This run uses the ASAP7 PDK with modified .lib files. The gates' delay, capacitance and power values were changed, so the results differ from those of the original ASAP7. The other PDK files (.lef, .gds, wire RC) are unchanged.

--- src/rtl/fifo_synch_ctl.sv ---
// Synchronous FIFO with simultaneous read/write, registered or FWFT read,
// watermark flags, occupancy count and overflow/underflow error pulses.
module fifo_synch_ctl #(
    parameter int DATA_WIDTH = 8,
    parameter int DEPTH      = 16,
    parameter int AF_LEVEL   = DEPTH - 2,
    parameter int AE_LEVEL   = 2,
    parameter int FWFT       = 0
) (
    input  logic                         clk,
    input  logic                         reset_n,
    input  logic                         write_en,
    input  logic                         read_en,
    input  logic [DATA_WIDTH-1:0]        d_in,
    output logic [DATA_WIDTH-1:0]        d_out,
    output logic                         valid,
    output logic [$clog2(DEPTH+1)-1:0]   count,
    output logic                         full,
    output logic                         empty,
    output logic                         almost_full,
    output logic                         almost_empty,
    output logic                         overflow,
    output logic                         underflow
);

    localparam int CW = $clog2(DEPTH + 1);
    localparam int PW = $clog2(DEPTH);

    logic [DATA_WIDTH-1:0] mem [DEPTH];

    logic [PW-1:0] wr_ptr_q, wr_ptr_d;
    logic [PW-1:0] rd_ptr_q, rd_ptr_d;
    logic [CW-1:0] count_q, count_d;
    logic          ovf_q, unf_q;
    logic          wr_acc, rd_acc;

    // Explicit wrap keeps non-power-of-two depths correct.
    function automatic logic [PW-1:0] ptr_nxt(input logic [PW-1:0] p);
        return (p == PW'(DEPTH - 1)) ? '0 : p + PW'(1);
    endfunction

    assign full         = (count_q == CW'(DEPTH));
    assign empty        = (count_q == '0);
    assign almost_full  = (count_q >= CW'(AF_LEVEL));
    assign almost_empty = (count_q <= CW'(AE_LEVEL));
    assign count        = count_q;
    assign overflow     = ovf_q;
    assign underflow    = unf_q;

    assign wr_acc = write_en && !full;
    assign rd_acc = read_en && !empty;

    always_comb begin
        wr_ptr_d = wr_ptr_q;
        rd_ptr_d = rd_ptr_q;
        count_d  = count_q;
        if (wr_acc) wr_ptr_d = ptr_nxt(wr_ptr_q);
        if (rd_acc) rd_ptr_d = ptr_nxt(rd_ptr_q);
        if (wr_acc && !rd_acc)      count_d = count_q + CW'(1);
        else if (rd_acc && !wr_acc) count_d = count_q - CW'(1);
    end

    always_ff @(posedge clk) begin
        if (!reset_n) begin
            wr_ptr_q <= '0;
            rd_ptr_q <= '0;
            count_q  <= '0;
            ovf_q    <= 1'b0;
            unf_q    <= 1'b0;
        end else begin
            wr_ptr_q <= wr_ptr_d;
            rd_ptr_q <= rd_ptr_d;
            count_q  <= count_d;
            ovf_q    <= write_en && full;
            unf_q    <= read_en && empty;
        end
    end

    always_ff @(posedge clk) begin
        if (reset_n && wr_acc) mem[wr_ptr_q] <= d_in;
    end

    if (FWFT == 0) begin : g_reg
        logic [DATA_WIDTH-1:0] dout_q, dout_d;
        logic                  valid_q;

        always_comb begin
            dout_d = dout_q;
            if (rd_acc) dout_d = mem[rd_ptr_q];
        end

        always_ff @(posedge clk) begin
            if (!reset_n) begin
                dout_q  <= '0;
                valid_q <= 1'b0;
            end else begin
                dout_q  <= dout_d;
                valid_q <= rd_acc;
            end
        end

        assign d_out = dout_q;
        assign valid = valid_q;
    end else begin : g_fwft
        assign d_out = mem[rd_ptr_q];
        assign valid = !empty;
    end

endmodule

--- config.mk ---
export PLATFORM = asap7
export DESIGN_NAME = fifo_synch_ctl
export DESIGN_NICKNAME = d
export VERILOG_FILES = /design/src/rtl/fifo_synch_ctl.sv
export SDC_FILE = /design/constraint.sdc
export NUM_CORES = 1
export LEC_CHECK = 0
export BUFFER_PORTS_ARGS = -buffer_cell BUFx2_ASAP7_75t_R
export CORE_MARGIN = 2.5
export CORE_UTILIZATION = 36
export CORNER = TC
export DETAILED_ROUTE_END_ITERATION = 12
export HOLD_SLACK_MARGIN = 2.0
export MAX_ROUTING_LAYER = M5
export PLACE_DENSITY = 0.57
export SYNTH_ARGS = -nofsm -noshare
export SYNTH_HDL_FRONTEND = slang
export SYNTH_SLANG_ARGS = --single-unit
export TC_NLDM_LIB_FILES = /design/modified/asap7sc7p5t_AO_RVT_TT_nldm_211120.lib /design/modified/asap7sc7p5t_INVBUF_RVT_TT_nldm_220122.lib /design/modified/asap7sc7p5t_OA_RVT_TT_nldm_211120.lib /design/modified/asap7sc7p5t_SIMPLE_RVT_TT_nldm_211120.lib /design/modified/asap7sc7p5t_SEQ_RVT_TT_nldm_220123.lib
--- constraint.sdc ---
# times in ps, capacitances in fF
create_clock -name clk -period 340 [get_ports clk]
set_clock_uncertainty 20 [all_clocks]
set_input_delay 34 -clock clk [delete_from_list [all_inputs] [get_ports clk]]
set_output_delay 34 -clock clk [all_outputs]
set_load 5 [all_outputs]
--- asap7_excerpts/config.mk ---
# Some lines of asap7/config.mk
# The design's config.mk overrides what is set with ?=.
export DONT_USE_CELLS          = *x1p*_ASAP7* *xp*_ASAP7*
export DONT_USE_CELLS          += SDF* ICG*
export MIN_ROUTING_LAYER       ?= M2
export MIN_CLK_ROUTING_LAYER   ?= M4
export MAX_ROUTING_LAYER       ?= M7
--- asap7_excerpts/tech.lef ---
# Some lines of asap7/lef/asap7_tech_1x_201209.lef
LAYER M1
  TYPE ROUTING ;
  DIRECTION VERTICAL ;
  PITCH 0.036 ;
  WIDTH 0.018 ;
END M1
LAYER M2
  TYPE ROUTING ;
  DIRECTION HORIZONTAL ;
  WIDTH 0.018 ;
  PITCH 0.045 0.036 ;
END M2
LAYER M3
  TYPE ROUTING ;
  DIRECTION VERTICAL ;
  PITCH 0.036 ;
  WIDTH 0.018 ;
END M3
LAYER M4
  TYPE ROUTING ;
  DIRECTION HORIZONTAL ;
  PITCH 0.048 ;
  WIDTH 0.024 ;
END M4
LAYER M5
  TYPE ROUTING ;
  DIRECTION VERTICAL ;
  PITCH 0.048 ;
  WIDTH 0.024 ;
END M5
LAYER M6
  TYPE ROUTING ;
  DIRECTION HORIZONTAL ;
  PITCH 0.064 ;
  WIDTH 0.032 ;
END M6
LAYER M7
  TYPE ROUTING ;
  DIRECTION VERTICAL ;
  PITCH 0.064 ;
  WIDTH 0.032 ;
  TYPE ROUTING ;
  DIRECTION VERTICAL ;
END M7
# Some lines of asap7/lef/asap7sc7p5t_28_R_1x_220121a.lef
SITE asap7sc7p5t
  CLASS CORE ;
  SIZE 0.054 BY 0.270 ;
END asap7sc7p5t
--- asap7_excerpts/setRC.tcl ---
# Some lines of asap7/setRC.tcl
# kohm/um and fF/um, for estimates until the routed wires are extracted.
set_layer_rc -layer M2 -resistance 4.62311E-02 -capacitance 1.84542E-01
set_layer_rc -layer M3 -resistance 3.63251E-02 -capacitance 1.53955E-01
set_layer_rc -layer M4 -resistance 2.03083E-02 -capacitance 1.89434E-01
set_layer_rc -layer M5 -resistance 1.93005E-02 -capacitance 1.71593E-01
set_layer_rc -layer M6 -resistance 1.18619E-02 -capacitance 1.76146E-01
set_layer_rc -layer M7 -resistance 1.25311E-02 -capacitance 1.47030E-01
set_wire_rc -signal -resistance 3.23151E-02 -capacitance 1.73323E-01
set_wire_rc -clock -resistance 5.13971E-02 -capacitance 1.44549E-01
--- asap7_excerpts/modified/cells.lib ---
/* modified .lib (not the original values) */
/* An excerpt, not the whole library; the values are the modified ones that the flow read. It holds,
   for a selection of cell families, the type with the most instances after synthesis. It also
   covers part of the worst setup path after layout. Delay tables are given for some arcs of that
   path, cut to the rows and columns near its slews and loads. Where several tables fit an arc's
   edges, the slowest sets its delay; tables that set no delay on this path are left out. The other
   tables are samples, cut to their first index points. All files have the units and conditions of
   the first. Everything else is left out. */
/* /design/modified/asap7sc7p5t_AO_RVT_TT_nldm_211120.lib (modified) */
library (asap7sc7p5t_AO_RVT_TT_nldm_211120) {
  delay_model : table_lookup;
  capacitive_load_unit (1,ff);
  leakage_power_unit : "1pW";
  time_unit : "1ps";
  voltage_unit : "1V";
  nom_voltage : 0.7;
  lu_table_template (delay_template_7x7_x1) {
    variable_1 : input_net_transition;
    variable_2 : total_output_net_capacitance;
  }
  power_lut_template (power_template_7x7_x1) {
    variable_1 : input_transition_time;
    variable_2 : total_output_net_capacitance;
  }
  cell (AO21x1_ASAP7_75t_R) {
    area : 0.08748;
    leakage_power () {
      value : 190.493;
    }
    pin (Y) {
      direction : output;
      function : "(A1 * A2) + (B)";
      internal_power () {
        related_pin : "B";
        when : "(!A1 * !A2)";
        rise_power (power_template_7x7_x1) {
          index_1 ("5, 10, 20");
          index_2 ("0.72, 1.44, 2.88");
          values ( \
            "0.110168, 0.114587, 0.118205", \
            "0.105634, 0.109803, 0.113554", \
            "0.101191, 0.104705, 0.109438" \
          );
        }
      }
    }
    pin (A1) {
      direction : input;
      capacitance : 0.567145;
    }
    pin (A2) {
      direction : input;
      capacitance : 0.58142;
    }
    pin (B) {
      direction : input;
      capacitance : 0.582152;
    }
  }
  cell (AOI21x1_ASAP7_75t_R) {
    area : 0.11664;
    pin (Y) {
      direction : output;
      function : "(!A1 * !B) + (!A2 * !B)";
      timing () {
        related_pin : "A2";
        timing_sense : negative_unate;
        timing_type : combinational;
        cell_fall (delay_template_7x7_x1) {
          index_1 ("10, 20");
          index_2 ("1.44, 2.88");
          values ( \
            "9.46832, 12.9938", \
            "11.3572, 15.0457" \
          );
        }
      }
    }
    pin (A1) {
      direction : input;
      capacitance : 1.13477;
    }
    pin (A2) {
      direction : input;
      capacitance : 0.982555;
    }
    pin (B) {
      direction : input;
      capacitance : 1.15706;
    }
  }
}
/* /design/modified/asap7sc7p5t_INVBUF_RVT_TT_nldm_220122.lib (modified) */
library (asap7sc7p5t_INVBUF_RVT_TT_nldm_211120) {
  lu_table_template (delay_template_7x7_x1) {
    variable_1 : input_net_transition;
    variable_2 : total_output_net_capacitance;
  }
  cell (BUFx2_ASAP7_75t_R) {
    area : 0.0729;
    leakage_power () {
      value : 236.017;
    }
    pin (Y) {
      direction : output;
      function : "A";
      timing () {
        related_pin : "A";
        timing_sense : positive_unate;
        timing_type : combinational;
        cell_rise (delay_template_7x7_x1) {
          index_1 ("5, 10, 20");
          index_2 ("1.44, 2.88");
          values ( \
            "16.7963, 20.0848", \
            "18.5594, 21.7788", \
            "21.7635, 25.0047" \
          );
        }
      }
    }
    pin (A) {
      direction : input;
      capacitance : 0.630449;
    }
  }
  cell (INVx1_ASAP7_75t_R) {
    area : 0.04374;
    leakage_power () {
      value : 54.7399;
    }
    pin (Y) {
      direction : output;
      function : "!A";
      timing () {
        related_pin : "A";
        timing_sense : negative_unate;
        timing_type : combinational;
        cell_rise (delay_template_7x7_x1) {
          index_1 ("40, 80");
          index_2 ("0.72, 1.44, 2.88");
          values ( \
            "13.0226, 17.1798, 23.436", \
            "17.4996, 23.3423, 32.1548" \
          );
        }
      }
    }
    pin (A) {
      direction : input;
      capacitance : 0.700519;
    }
  }
}
/* /design/modified/asap7sc7p5t_OA_RVT_TT_nldm_211120.lib (modified) */
library (asap7sc7p5t_OA_RVT_TT_nldm_211120) {
  lu_table_template (delay_template_7x7_x1) {
    variable_1 : input_net_transition;
    variable_2 : total_output_net_capacitance;
  }
  cell (OA211x2_ASAP7_75t_R) {
    area : 0.11664;
    leakage_power () {
      value : 236.085;
    }
    pin (Y) {
      direction : output;
      function : "(A1 * B * C) + (A2 * B * C)";
    }
    pin (A1) {
      direction : input;
      capacitance : 0.600353;
    }
    pin (A2) {
      direction : input;
      capacitance : 0.635797;
    }
    pin (B) {
      direction : input;
      capacitance : 0.484389;
    }
    pin (C) {
      direction : input;
      capacitance : 0.497478;
    }
  }
  cell (OAI21x1_ASAP7_75t_R) {
    area : 0.11664;
    pin (Y) {
      direction : output;
      function : "(!A1 * !A2) + (!B)";
      timing () {
        related_pin : "A1";
        timing_sense : negative_unate;
        timing_type : combinational;
        cell_fall (delay_template_7x7_x1) {
          index_1 ("20, 40");
          index_2 ("0.72, 1.44");
          values ( \
            "7.32284, 9.09818", \
            "9.08565, 11.2575" \
          );
        }
      }
    }
    pin (A1) {
      direction : input;
      capacitance : 1.36825;
    }
    pin (A2) {
      direction : input;
      capacitance : 1.17157;
    }
    pin (B) {
      direction : input;
      capacitance : 1.53835;
    }
  }
}
/* /design/modified/asap7sc7p5t_SIMPLE_RVT_TT_nldm_211120.lib (modified) */
library (asap7sc7p5t_SIMPLE_RVT_TT_nldm_211120) {
  lu_table_template (delay_template_7x7_x1) {
    variable_1 : input_net_transition;
    variable_2 : total_output_net_capacitance;
  }
  power_lut_template (power_template_7x7_x1) {
    variable_1 : input_transition_time;
    variable_2 : total_output_net_capacitance;
  }
  cell (AND2x2_ASAP7_75t_R) {
    area : 0.08748;
    leakage_power () {
      value : 277.104;
    }
    pin (Y) {
      direction : output;
      function : "(A * B)";
    }
    pin (A) {
      direction : input;
      capacitance : 0.44466;
    }
    pin (B) {
      direction : input;
      capacitance : 0.484216;
    }
  }
  cell (AND3x1_ASAP7_75t_R) {
    area : 0.08748;
    pin (Y) {
      direction : output;
      function : "(A * B * C)";
      timing () {
        related_pin : "A";
        timing_sense : positive_unate;
        timing_type : combinational;
        cell_rise (delay_template_7x7_x1) {
          index_1 ("5, 10, 20, 40");
          index_2 ("1.44, 2.88, 5.76");
          values ( \
            "20.2916, 25.4018, 34.6962", \
            "21.3527, 26.4042, 35.7586", \
            "23.5299, 28.6312, 37.9664", \
            "27.4677, 32.6336, 41.9854" \
          );
        }
      }
    }
    pin (A) {
      direction : input;
      capacitance : 0.542575;
    }
    pin (B) {
      direction : input;
      capacitance : 0.508774;
    }
    pin (C) {
      direction : input;
      capacitance : 0.508107;
    }
  }
  cell (FAx1_ASAP7_75t_R) {
    area : 0.20412;
    leakage_power () {
      value : 233.408;
    }
    pin (CON) {
      direction : output;
      function : "(!A * !B) + (!A * !CI) + (!B * !CI)";
      timing () {
        related_pin : "B";
        timing_sense : negative_unate;
        timing_type : combinational;
        when : "(A * !CI)";
        cell_fall (delay_template_7x7_x1) {
          index_1 ("80, 160");
          index_2 ("0.72, 1.44, 2.88");
          values ( \
            "33.6898, 40.2133, 51.1839", \
            "43.6529, 52.4842, 67.2913" \
          );
        }
      }
    }
    pin (SN) {
      direction : output;
      function : "(A * B * !CI) + (A * !B * CI) + (!A * B * CI) + (!A * !B * !CI)";
    }
    pin (A) {
      direction : input;
      capacitance : 2.21062;
    }
    pin (B) {
      direction : input;
      capacitance : 2.41602;
    }
    pin (CI) {
      direction : input;
      capacitance : 1.8083;
    }
  }
  cell (NAND2x1_ASAP7_75t_R) {
    area : 0.08748;
    leakage_power () {
      value : 193.419;
    }
    pin (Y) {
      direction : output;
      function : "(!A) + (!B)";
      timing () {
        related_pin : "A";
        timing_sense : negative_unate;
        timing_type : combinational;
        cell_rise (delay_template_7x7_x1) {
          index_1 ("10, 20");
          index_2 ("1.44, 2.88");
          values ( \
            "13.9417, 19.2429", \
            "17.2541, 22.6211" \
          );
        }
      }
    }
    pin (A) {
      direction : input;
      capacitance : 0.831754;
    }
    pin (B) {
      direction : input;
      capacitance : 0.831878;
    }
  }
  cell (NOR2x1_ASAP7_75t_R) {
    area : 0.08748;
    leakage_power () {
      value : 108.323;
    }
    pin (Y) {
      direction : output;
      function : "(!A * !B)";
      timing () {
        related_pin : "A";
        timing_sense : negative_unate;
        timing_type : combinational;
        cell_rise (delay_template_7x7_x1) {
          index_1 ("5, 10");
          index_2 ("0.72, 1.44");
          values ( \
            "7.12204, 9.27502", \
            "8.27587, 10.4459" \
          );
        }
      }
      internal_power () {
        related_pin : "B";
        rise_power (power_template_7x7_x1) {
          index_1 ("5, 10");
          index_2 ("0.72, 1.44, 2.88");
          values ( \
            "0.237204, 0.241853, 0.245194", \
            "0.229684, 0.236837, 0.238821" \
          );
        }
      }
    }
    pin (A) {
      direction : input;
      capacitance : 1.17159;
    }
    pin (B) {
      direction : input;
      capacitance : 1.1901;
    }
  }
  cell (OR3x1_ASAP7_75t_R) {
    area : 0.08748;
    leakage_power () {
      value : 208.44;
    }
    pin (Y) {
      direction : output;
      function : "(A) + (B) + (C)";
      timing () {
        related_pin : "A";
        timing_sense : positive_unate;
        timing_type : combinational;
        cell_rise (delay_template_7x7_x1) {
          index_1 ("5, 10");
          index_2 ("0.72, 1.44, 2.88");
          values ( \
            "9.71243, 11.9464, 16.1919", \
            "10.9357, 13.1655, 17.4177" \
          );
        }
      }
    }
    pin (A) {
      direction : input;
      capacitance : 0.680235;
    }
    pin (B) {
      direction : input;
      capacitance : 0.636021;
    }
    pin (C) {
      direction : input;
      capacitance : 0.63635;
    }
  }
  cell (XNOR2x2_ASAP7_75t_R) {
    area : 0.16038;
    leakage_power () {
      value : 272.018;
    }
    pin (Y) {
      direction : output;
      function : "(A * B) + (!A * !B)";
      timing () {
        related_pin : "A";
        timing_sense : positive_unate;
        timing_type : combinational;
        when : "B";
        cell_rise (delay_template_7x7_x1) {
          index_1 ("5, 10");
          index_2 ("1.44, 2.88, 5.76");
          values ( \
            "27.2598, 31.8603, 39.7608", \
            "28.6971, 33.297, 41.199" \
          );
        }
      }
    }
    pin (A) {
      direction : input;
      capacitance : 0.84621;
    }
    pin (B) {
      direction : input;
      capacitance : 0.818103;
    }
  }
}
/* /design/modified/asap7sc7p5t_SEQ_RVT_TT_nldm_220123.lib (modified) */
library (asap7sc7p5t_SEQ_RVT_TT_nldm_220123) {
  lu_table_template (delay_template_7x7) {
    variable_1 : input_net_transition;
    variable_2 : total_output_net_capacitance;
  }
  power_lut_template (passive_power_template_7x1) {
    variable_1 : input_transition_time;
  }
  cell (DFFHQNx1_ASAP7_75t_R) {
    area : 0.2916;
    leakage_power () {
      value : 399.742;
    }
    pin (QN) {
      direction : output;
      function : "IQN";
      timing () {
        related_pin : "CLK";
        timing_sense : non_unate;
        timing_type : rising_edge;
        cell_rise (delay_template_7x7) {
          index_1 ("5, 10, 20");
          index_2 ("5.76, 11.52");
          values ( \
            "48.1816, 63.7806", \
            "49.3242, 64.9231", \
            "51.4757, 67.0745" \
          );
        }
      }
    }
    pin (CLK) {
      direction : input;
      capacitance : 0.517462;
      internal_power () {
        when : "(!D * !QN)";
        fall_power (passive_power_template_7x1) {
          index_1 ("5, 10");
          values ( \
            "0.556622, 0.553293" \
          );
        }
      }
    }
    pin (D) {
      direction : input;
      capacitance : 0.609116;
    }
    ff (IQN,IQNN) {
      clocked_on : "CLK";
      next_state : "!D";
    }
  }
}
(results with the modified .lib)
=== Yosys cells after proc, flatten, opt, wreduce, memory -nomap -nowiden ===
Memories as Yosys holds them, arrays and structs flattened. A register that Yosys moved wholly into a read port is not among the register bits.
Index checks and enable logic that the tools add are counted.
Widths: inputs -> output; s select.

* Flip-flop bits (word level): 16
* Input bits: 12
* Memories: 1
* Memory bits (writable): 128
* Word-level logic and storage cells: 36
* Output and inout port bits: 20

{| class="wikitable"
|+ Memory list
! name !! depth !! width !! read ports !! clocked after Yosys merged registers in !! write ports !! RTL line !! RTL
|-
| mem || 16 || 8 || 1 || 1 || 1 || 29 || <nowiki>logic [DATA_WIDTH-1:0] mem [DEPTH];</nowiki>
|}

* Multiplexer cells: 6
* Eq/ne operators: 3
* Reduce and logical (&&, ||, !) cells: 14
* Add/subtract/negate cells: 4
* $lt $le $gt $ge: 2

{| class="wikitable"
|+ Operator list
! cell !! count
|-
| $mux 5 || 2
|-
| $add 4x1->4 const B || 2
|-
| $eq 4x4->1 const B || 2
|-
| $mux 4 || 2
|-
| $logic_and 1x1->1 || 7
|-
| $add 5x1->5 const B || 1
|-
| $eq 5x5->1 const B || 1
|-
| $ge 5x4->1 const B || 1
|-
| $le 5x2->1 const B || 1
|-
| $logic_not 1->1 || 5
|-
| $logic_not 5->1 || 1
|-
| $sub 5x1->5 const B || 1
|-
| $mux 1 || 2
|-
| $reduce_bool 2->1 || 1
|}

=== Logic depth before layout (Yosys ltp) ===
* Depth in word-level cells: 7
* Gate-level depth with buffers: 12

=== Worst setup path after synthesis ===
Ideal clock, no wire load.

* Path kind: register to register
* Start point: reg count_q[3], in the netlist count[3]
* End point: reg count_q[3], in the netlist count[3]
* Buffers on the path: 2
* Setup slack: -4.3 ps
* Arrival: 311.0 ps
* Stages on the path, launching flop included: 13
* Period minus slack after synthesis: 344.3 ps
* Path through: DFFHQNx1 BUFx6f AND5x2 OR2x2 BUFx2 NAND2x1 INVx1 FAx1 FAx1 INVx1 AND3x1 OR3x1 AOI21x1

* Word-level cells in the longest chain between the ends: 6

{| class="wikitable"
|+ RTL lines
! element !! RTL line !! RTL
|-
| start: declaration || 33 || <nowiki>logic [CW-1:0] count_q, count_d;</nowiki>
|-
| start signal: assignment || 73 || <nowiki>count_q <= count_d;</nowiki>
|-
| $logic_not 5->1 (*) || 43 || <nowiki>assign empty = (count_q == '0);</nowiki>
|-
| net empty || 19 || <nowiki>output logic empty,</nowiki>
|-
| $logic_not 1->1 (*) || 51 || <nowiki>assign rd_acc = read_en && !empty;</nowiki>
|-
| $logic_and 1x1->1 (*) || 51 ||
|-
| $logic_not 1->1 || 59 || <nowiki>if (wr_acc && !rd_acc) count_d = count_q + CW'(1);</nowiki>
|-
| $logic_and 1x1->1 || 59 ||
|-
| $mux 5 / $reduce_bool 2->1 (equally long branches) || n/a ||
|}

The timed path passes the listed nets; every way through them passes the cells marked *. The select of a mux whose other input is x is not followed.
A chain may end at the register's enable or synchronous reset.

=== Final worst setup path ===
* Start point: reg count_q[3], in the netlist count[3]
* End point: reg count_q[3], in the netlist count[3]

* Word-level cells in the longest chain between the ends: 6

{| class="wikitable"
|+ RTL lines
! element
|-
| parallel branches: the longest is 6 deep, another holds $sub 5x1->5
|}

Parallel ways; which one is timed is not known. The select of a mux whose other input is x is not followed.

=== The excerpt's cells in the synthesized netlist ===
{| class="wikitable"
|+ Instances and area
! cell type !! count !! total area (sq um)
|-
| DFFHQNx1 || 152 || 44.323
|-
| AO21x1 || 117 || 10.235
|-
| NOR2x1 || 92 || 8.048
|-
| NAND2x1 || 87 || 7.611
|-
| INVx1 || 70 || 3.062
|-
| OA211x2 || 50 || 5.832
|-
| BUFx2 || 39 || 2.843
|-
| AND2x2 || 34 || 2.974
|-
| AND3x1 || 22 || 1.925
|-
| OR3x1 || 18 || 1.575
|-
| OAI21x1 || 9 || 1.050
|-
| XNOR2x2 || 4 || 0.642
|-
| FAx1 || 2 || 0.408
|-
| AOI21x1 || 2 || 0.233
|-
| other types (16) || 106 || 12.976
|-
| all cells || 804 || 103.737
|}

=== Slew, load and delay along the final worst setup path ===
Loads are pin plus wire capacitance. Wire resistance can move a delay away from a plain table lookup.

* Path kind: register to register
* Launch clock arrival: 86.8 ps

{| class="wikitable"
|+ Arc by arc
! cell type !! pins !! edges !! wire delay to the input (ps) !! input slew (ps) !! fanout !! load capacitance (fF) !! arc delay (ps) !! arrival at the output (ps)
|-
| DFFHQNx1 || CLK to QN || rise to rise || 0.0 || 15.6 || 8 || 6.95 || 53.6 || 140.4
|-
| AND4x2 || D to Y || rise to rise || 0.4 || 48.2 || 3 || 2.18 || 35.0 || 175.9
|-
| AOI21x1 || A2 to Y || rise to fall || 0.2 || 16.2 || 2 || 1.89 || 11.7 || 187.8
|-
| NAND2x1 || A to Y || fall to rise || 0.2 || 16.2 || 2 || 2.67 || 20.5 || 208.4
|-
| INVx1 || A to Y || rise to fall || 0.2 || 28.6 || 1 || 2.24 || 15.3 || 223.9
|-
| FAx1 || A to CON || fall to rise || 0.1 || 18.2 || 3 || 3.81 || 47.2 || 271.2
|-
| FAx1 || B to CON || rise to fall || 0.3 || 85.1 || 2 || 1.38 || 40.4 || 311.9
|-
| INVx1 || A to Y || fall to rise || 0.1 || 44.1 || 1 || 0.57 || 12.5 || 324.6
|-
| AND3x1 || A to Y || rise to rise || 0.0 || 13.6 || 2 || 2.27 || 25.0 || 349.5
|-
| OAI21x1 || A1 to Y || rise to fall || 0.2 || 21.3 || 1 || 1.03 || 8.2 || 357.9
|-
| AOI21x1 || A2 to Y || fall to rise || 0.1 || 13.9 || 1 || 0.79 || 10.9 || 368.9
|}

* Arrival: 369.0 ps
* Required time: 400.0 ps
* Setup slack: 31.0 ps

(results with the modified .lib)
==> results <==
- The biggest area contributor in the post-synthesis netlist is DFFHQNx1_ASAP7_75t_R.
- No sink is reached through more buffers than the 2 on the longest clock path.
- The DRC violation count after routing is 0.
- The most used standard cell by instance count after synthesis is DFFHQNx1_ASAP7_75t_R.
- Summed over all failing endpoints, the final setup total negative slack is 0 ps.
- The number of top-level pins is 32.
- The wire length after detailed routing is 2168 um.
- The number of nets at the end of the flow is 841.
- In this run the critical register-to-register path is captured at count[3].
- Across the VDD grid, the largest voltage drop is 4.783 mV.
- The tool flagged a number of max-cap violations equal to 0.
- The share of Yosys cell area claimed by the top area cell type is 42.73%.
- The final hold violation count is 0.
- Setup repair after global routing left no endpoint under its margin.
- The total of cells resized after clock tree synthesis is 0.
- The type of origin of the critical path is a flop.
- Timing analysis after detailed placement gives a worst setup slack of 28.20 ps.
- The count of clock tree sinks is 152.
- Across all setup checks in the final design, the least slack found is 31.04 ps.
- Detailed routing inserted a total of 6782 vias.
- TritonCTS built the clock tree.
- The floorplan step set the die width to 21.98 um.
- The total of hold buffers inserted after clock tree synthesis is 30.
- The H-tree was split into 4 levels.
- Synthesis produced a netlist with a net count of 818.
- The total length of routed M4 wires is 131 um.
- The critical path is of the reg2reg type.
- For the pin with the worst max-slew slack, the measured transition is 138.4 ps.
- Along the worst path, the maximum fanout reaches 8.
- In this run the worst hold path is classified as in2reg.
- Summed over all layers, the global routing overflow is 0.
- The slack of the worst reg-to-reg path is 31 ps.
- Ranked by instance count, the synthesized netlist is headed by DFFHQNx1_ASAP7_75t_R, AO21x1_ASAP7_75t_R, NOR2x1_ASAP7_75t_R.
- The first-pass GRT wire length is 3272 um.
- The final period utilization is 90.87%.
- Data on the critical path is required at its endpoint by 400 ps.
- The fill cell instance count of the final layout is 1418.
- The storage element area is 44.35 um^2.
- The area growth from synthesis to layout is 7.772%.
- Once detail routing completed, the nets flagged for antenna violations numbered 0.
- The clock buffer count from CTS is 17.
- The sequential cell area fraction in the yosys report is 42.73%.
- The flow ran to the end, and the final reports show no timing, DRC or antenna violations.
- For this run, the number of Yosys warnings is 1.
- The detailed router finished its first iteration with 137 violations.
- The data arrival time of the critical path is 369 ps.
- The number of cells on the worst reg-to-reg path is 10.
- The number of pins exceeding their max-slew limit in the final report is 0.
- The first detailed-routing pass took 3 iterations.
- For hold timing, the worst endpoint is mem[15][4].
- The count of buffers from port buffering is 31.
- Once detailed placement completed, the half-perimeter wirelength came to 1404 um.
- Counting distinct cell types in the post-synthesis netlist gives 30.
- The static leakage power is 166.1 nW.
- Sorting the synthesized cells by area gives the leading types as DFFHQNx1_ASAP7_75t_R, AO21x1_ASAP7_75t_R, NOR2x1_ASAP7_75t_R, NAND2x1_ASAP7_75t_R, OA211x2_ASAP7_75t_R.
- The core outline area is 282.9 um^2.
- The power density over cell area is 17590 mW/mm^2.
- The startpoint of the tightest hold check path is d_in[4].
- The number of global-route vias before repair is 5841.
- The average routed wire per standard cell is 2.249 um.
- The number of failing setup endpoints in the final timing report is 0.
- The maximum clock rate is 3.237 GHz.
- The number of instances in the synthesized netlist is 804.
- Clock-pin slew was measured on the worst setup and hold paths at 16 ps.
- The cell count of the worst hold path is 4.
- Buffers added to address setup during post-CTS repair amount to 0.
- The clock latency at the later pin of the worst-skew pair is 89 ps.
- The cell sitting at the root of the clock tree is a BUFx4_ASAP7_75t_R.
- The endpoint class of the critical path is a flop.
- The fraction of layout cells with a size suffix above 1 is 28.57%.
- The detailed router put a total of 998 um of wire on M2.
- Summing all multi-input logic gate instances after layout gives 50.24 um^2.
- The die outline height is 21.98 um.
- The largest net degree at the start of global routing is 51.
- The flip-flop and latch count after synthesis is 152.
- In this run the tightest slew margin relative to its limit is 56.75%.
- The effective utilization at floorplan is 36.66%.
- After detailed routing, the number of vias per cell comes to 7.035.
- After synthesis, the share of flip-flops with an asynchronous set or reset is 0%.
- Global routing consumed, over all layers together, 7.020% of the routing resources.
- The die covers 482.9 um^2.
- The final weighted congestion in routability-driven placement is 0.5897.
- Detailed routing placed a total of 999 um of wire on M3.
- The most used flip-flop cell after synthesis is DFFHQNx1_ASAP7_75t_R.
- In this run the critical register-to-register path is launched from count[3].
- After synthesis, the mean cell area works out to 0.1290 um^2.
- The netlist area before placement is 103.7 um^2.
- The count of inserted antenna diode cells is 0.
- The count of standard-cell rows is 62.
- The shortest period the worst path allows is 309.0 ps.
stage by stage:
stage / std cells / util, % / hold slack, ps / total power [mW] / cell area (um^2)
floorplan: 804 / - / 13.82 / 1.393 / 103.8
global placement: 902 / 37.02 / 14.77 / 1.489 / 104.8
detailed placement: 902 / 37.02 / 15.07 / 1.488 / 104.8
CTS: 964 / 39.51 / 7.005 / 1.978 / 111.8
global route: 964 / 39.51 / 6.054 / 2.030 / 111.8
finish: 964 / 39.51 / 8.868 / 1.966 / 111.8
registers in the layout (all words and copies together) (netlist names):
signal	flops
underflow	1
mem	128
count	5
rd_ptr_q	4
d_out	8
wr_ptr_q	4
valid	1
overflow	1
routing by layer:
layer,share of wire (%),global-route usage (%),vias to the layer above
M6,0,-,0
M3,46,10.18,245
M4,6.0,1.324,32
M7,0,-,-
M2,46,13.42,3782
M1,-,-,2723
M5,1.8,1.259,0
critical path, cell delays in order, from the launching register on:
cell and delay [ps]:
DFFHQNx1_ASAP7_75t_R 54, AND4x2_ASAP7_75t_R 35, AOI21x1_ASAP7_75t_R 12, NAND2x1_ASAP7_75t_R 21, INVx1_ASAP7_75t_R 15, FAx1_ASAP7_75t_R 47
FAx1_ASAP7_75t_R 40, INVx1_ASAP7_75t_R 13, AND3x1_ASAP7_75t_R 25, OAI21x1_ASAP7_75t_R 8, AOI21x1_ASAP7_75t_R 11
worst max-delay path by stage:
| stage | endpoint | cells after the start | startpoint | slack [ps] |
|---|---|---|---|---|
| after detailed placement | count[3] | 10 | count[3] | 28 |
| after global placement | count[3] | 10 | count[3] | 28 |
| after floorplan | count[3] | 11 | count[3] | 0.3 |
| after CTS | count[3] | 10 | count[3] | 31 |
| after global routing | count[3] | 10 | count[1] | 17 |
| final | count[3] | 10 | count[3] | 31 |
cell usage in the layout (no fill, tap or decap), types with 2 or more instances in the layout:
cell | Yosys | final
DFFHQNx2_ASAP7_75t_R | 0 | 2
INVx3_ASAP7_75t_R | 0 | 3
INVx5_ASAP7_75t_R | 0 | 3
OA33x2_ASAP7_75t_R | 4 | 4
XNOR2x2_ASAP7_75t_R | 4 | 4
AND2x2_ASAP7_75t_R | 34 | 34
BUFx3_ASAP7_75t_R | 20 | 10
AOI221x1_ASAP7_75t_R | 12 | 12
AND3x1_ASAP7_75t_R | 22 | 22
OA21x2_ASAP7_75t_R | 33 | 33
XNOR2x1_ASAP7_75t_R | 2 | 2
OA211x2_ASAP7_75t_R | 50 | 50
AOI21x1_ASAP7_75t_R | 2 | 2
INVx1_ASAP7_75t_R | 70 | 70
BUFx6f_ASAP7_75t_R | 10 | 2
NAND2x1_ASAP7_75t_R | 87 | 87
BUFx10_ASAP7_75t_R | 0 | 17
AO221x1_ASAP7_75t_R | 6 | 6
OR4x1_ASAP7_75t_R | 5 | 5
OAI21x1_ASAP7_75t_R | 9 | 9
OR2x2_ASAP7_75t_R | 2 | 2
AO21x2_ASAP7_75t_R | 2 | 2
OR3x1_ASAP7_75t_R | 18 | 18
BUFx2_ASAP7_75t_R | 39 | 65
FAx1_ASAP7_75t_R | 2 | 2
DFFHQNx1_ASAP7_75t_R | 152 | 150
OR5x1_ASAP7_75t_R | 2 | 2
AO21x1_ASAP7_75t_R | 117 | 117
AND4x1_ASAP7_75t_R | 4 | 4
INVx4_ASAP7_75t_R | 0 | 2
NOR2x1_ASAP7_75t_R | 92 | 92
power breakdown:
part           internal (mW)  switching (mW)
logic                  0.359           0.347
registers              0.681          0.0891
clock network          0.257           0.233
total                   1.30           0.669
cell families (layout without fill, tap and decap cells):
group           count (synthesis)  after routing  share of synthesized area, %
xor+xnor                        6              6                        0.9557
flops                         152            152                         42.73
buf+inv                       140            176                         8.840
fa+ha+maj                       2              2                        0.3935
compound gates                235            235                         23.94
simple gates                  269            269                         23.15
cell type report:
cell class	instances	area share, %
Inverter	71	2.791
Sequential cell	152	39.67
Clock inverter	9	0.7303
Clock buffer	23	3.612
Tap cell	124	3.234
Multi-Input combinational cell	512	44.94
Timing Repair Buffer	73	5.021
No activity file was read; power rests on OpenSTA's default activity.
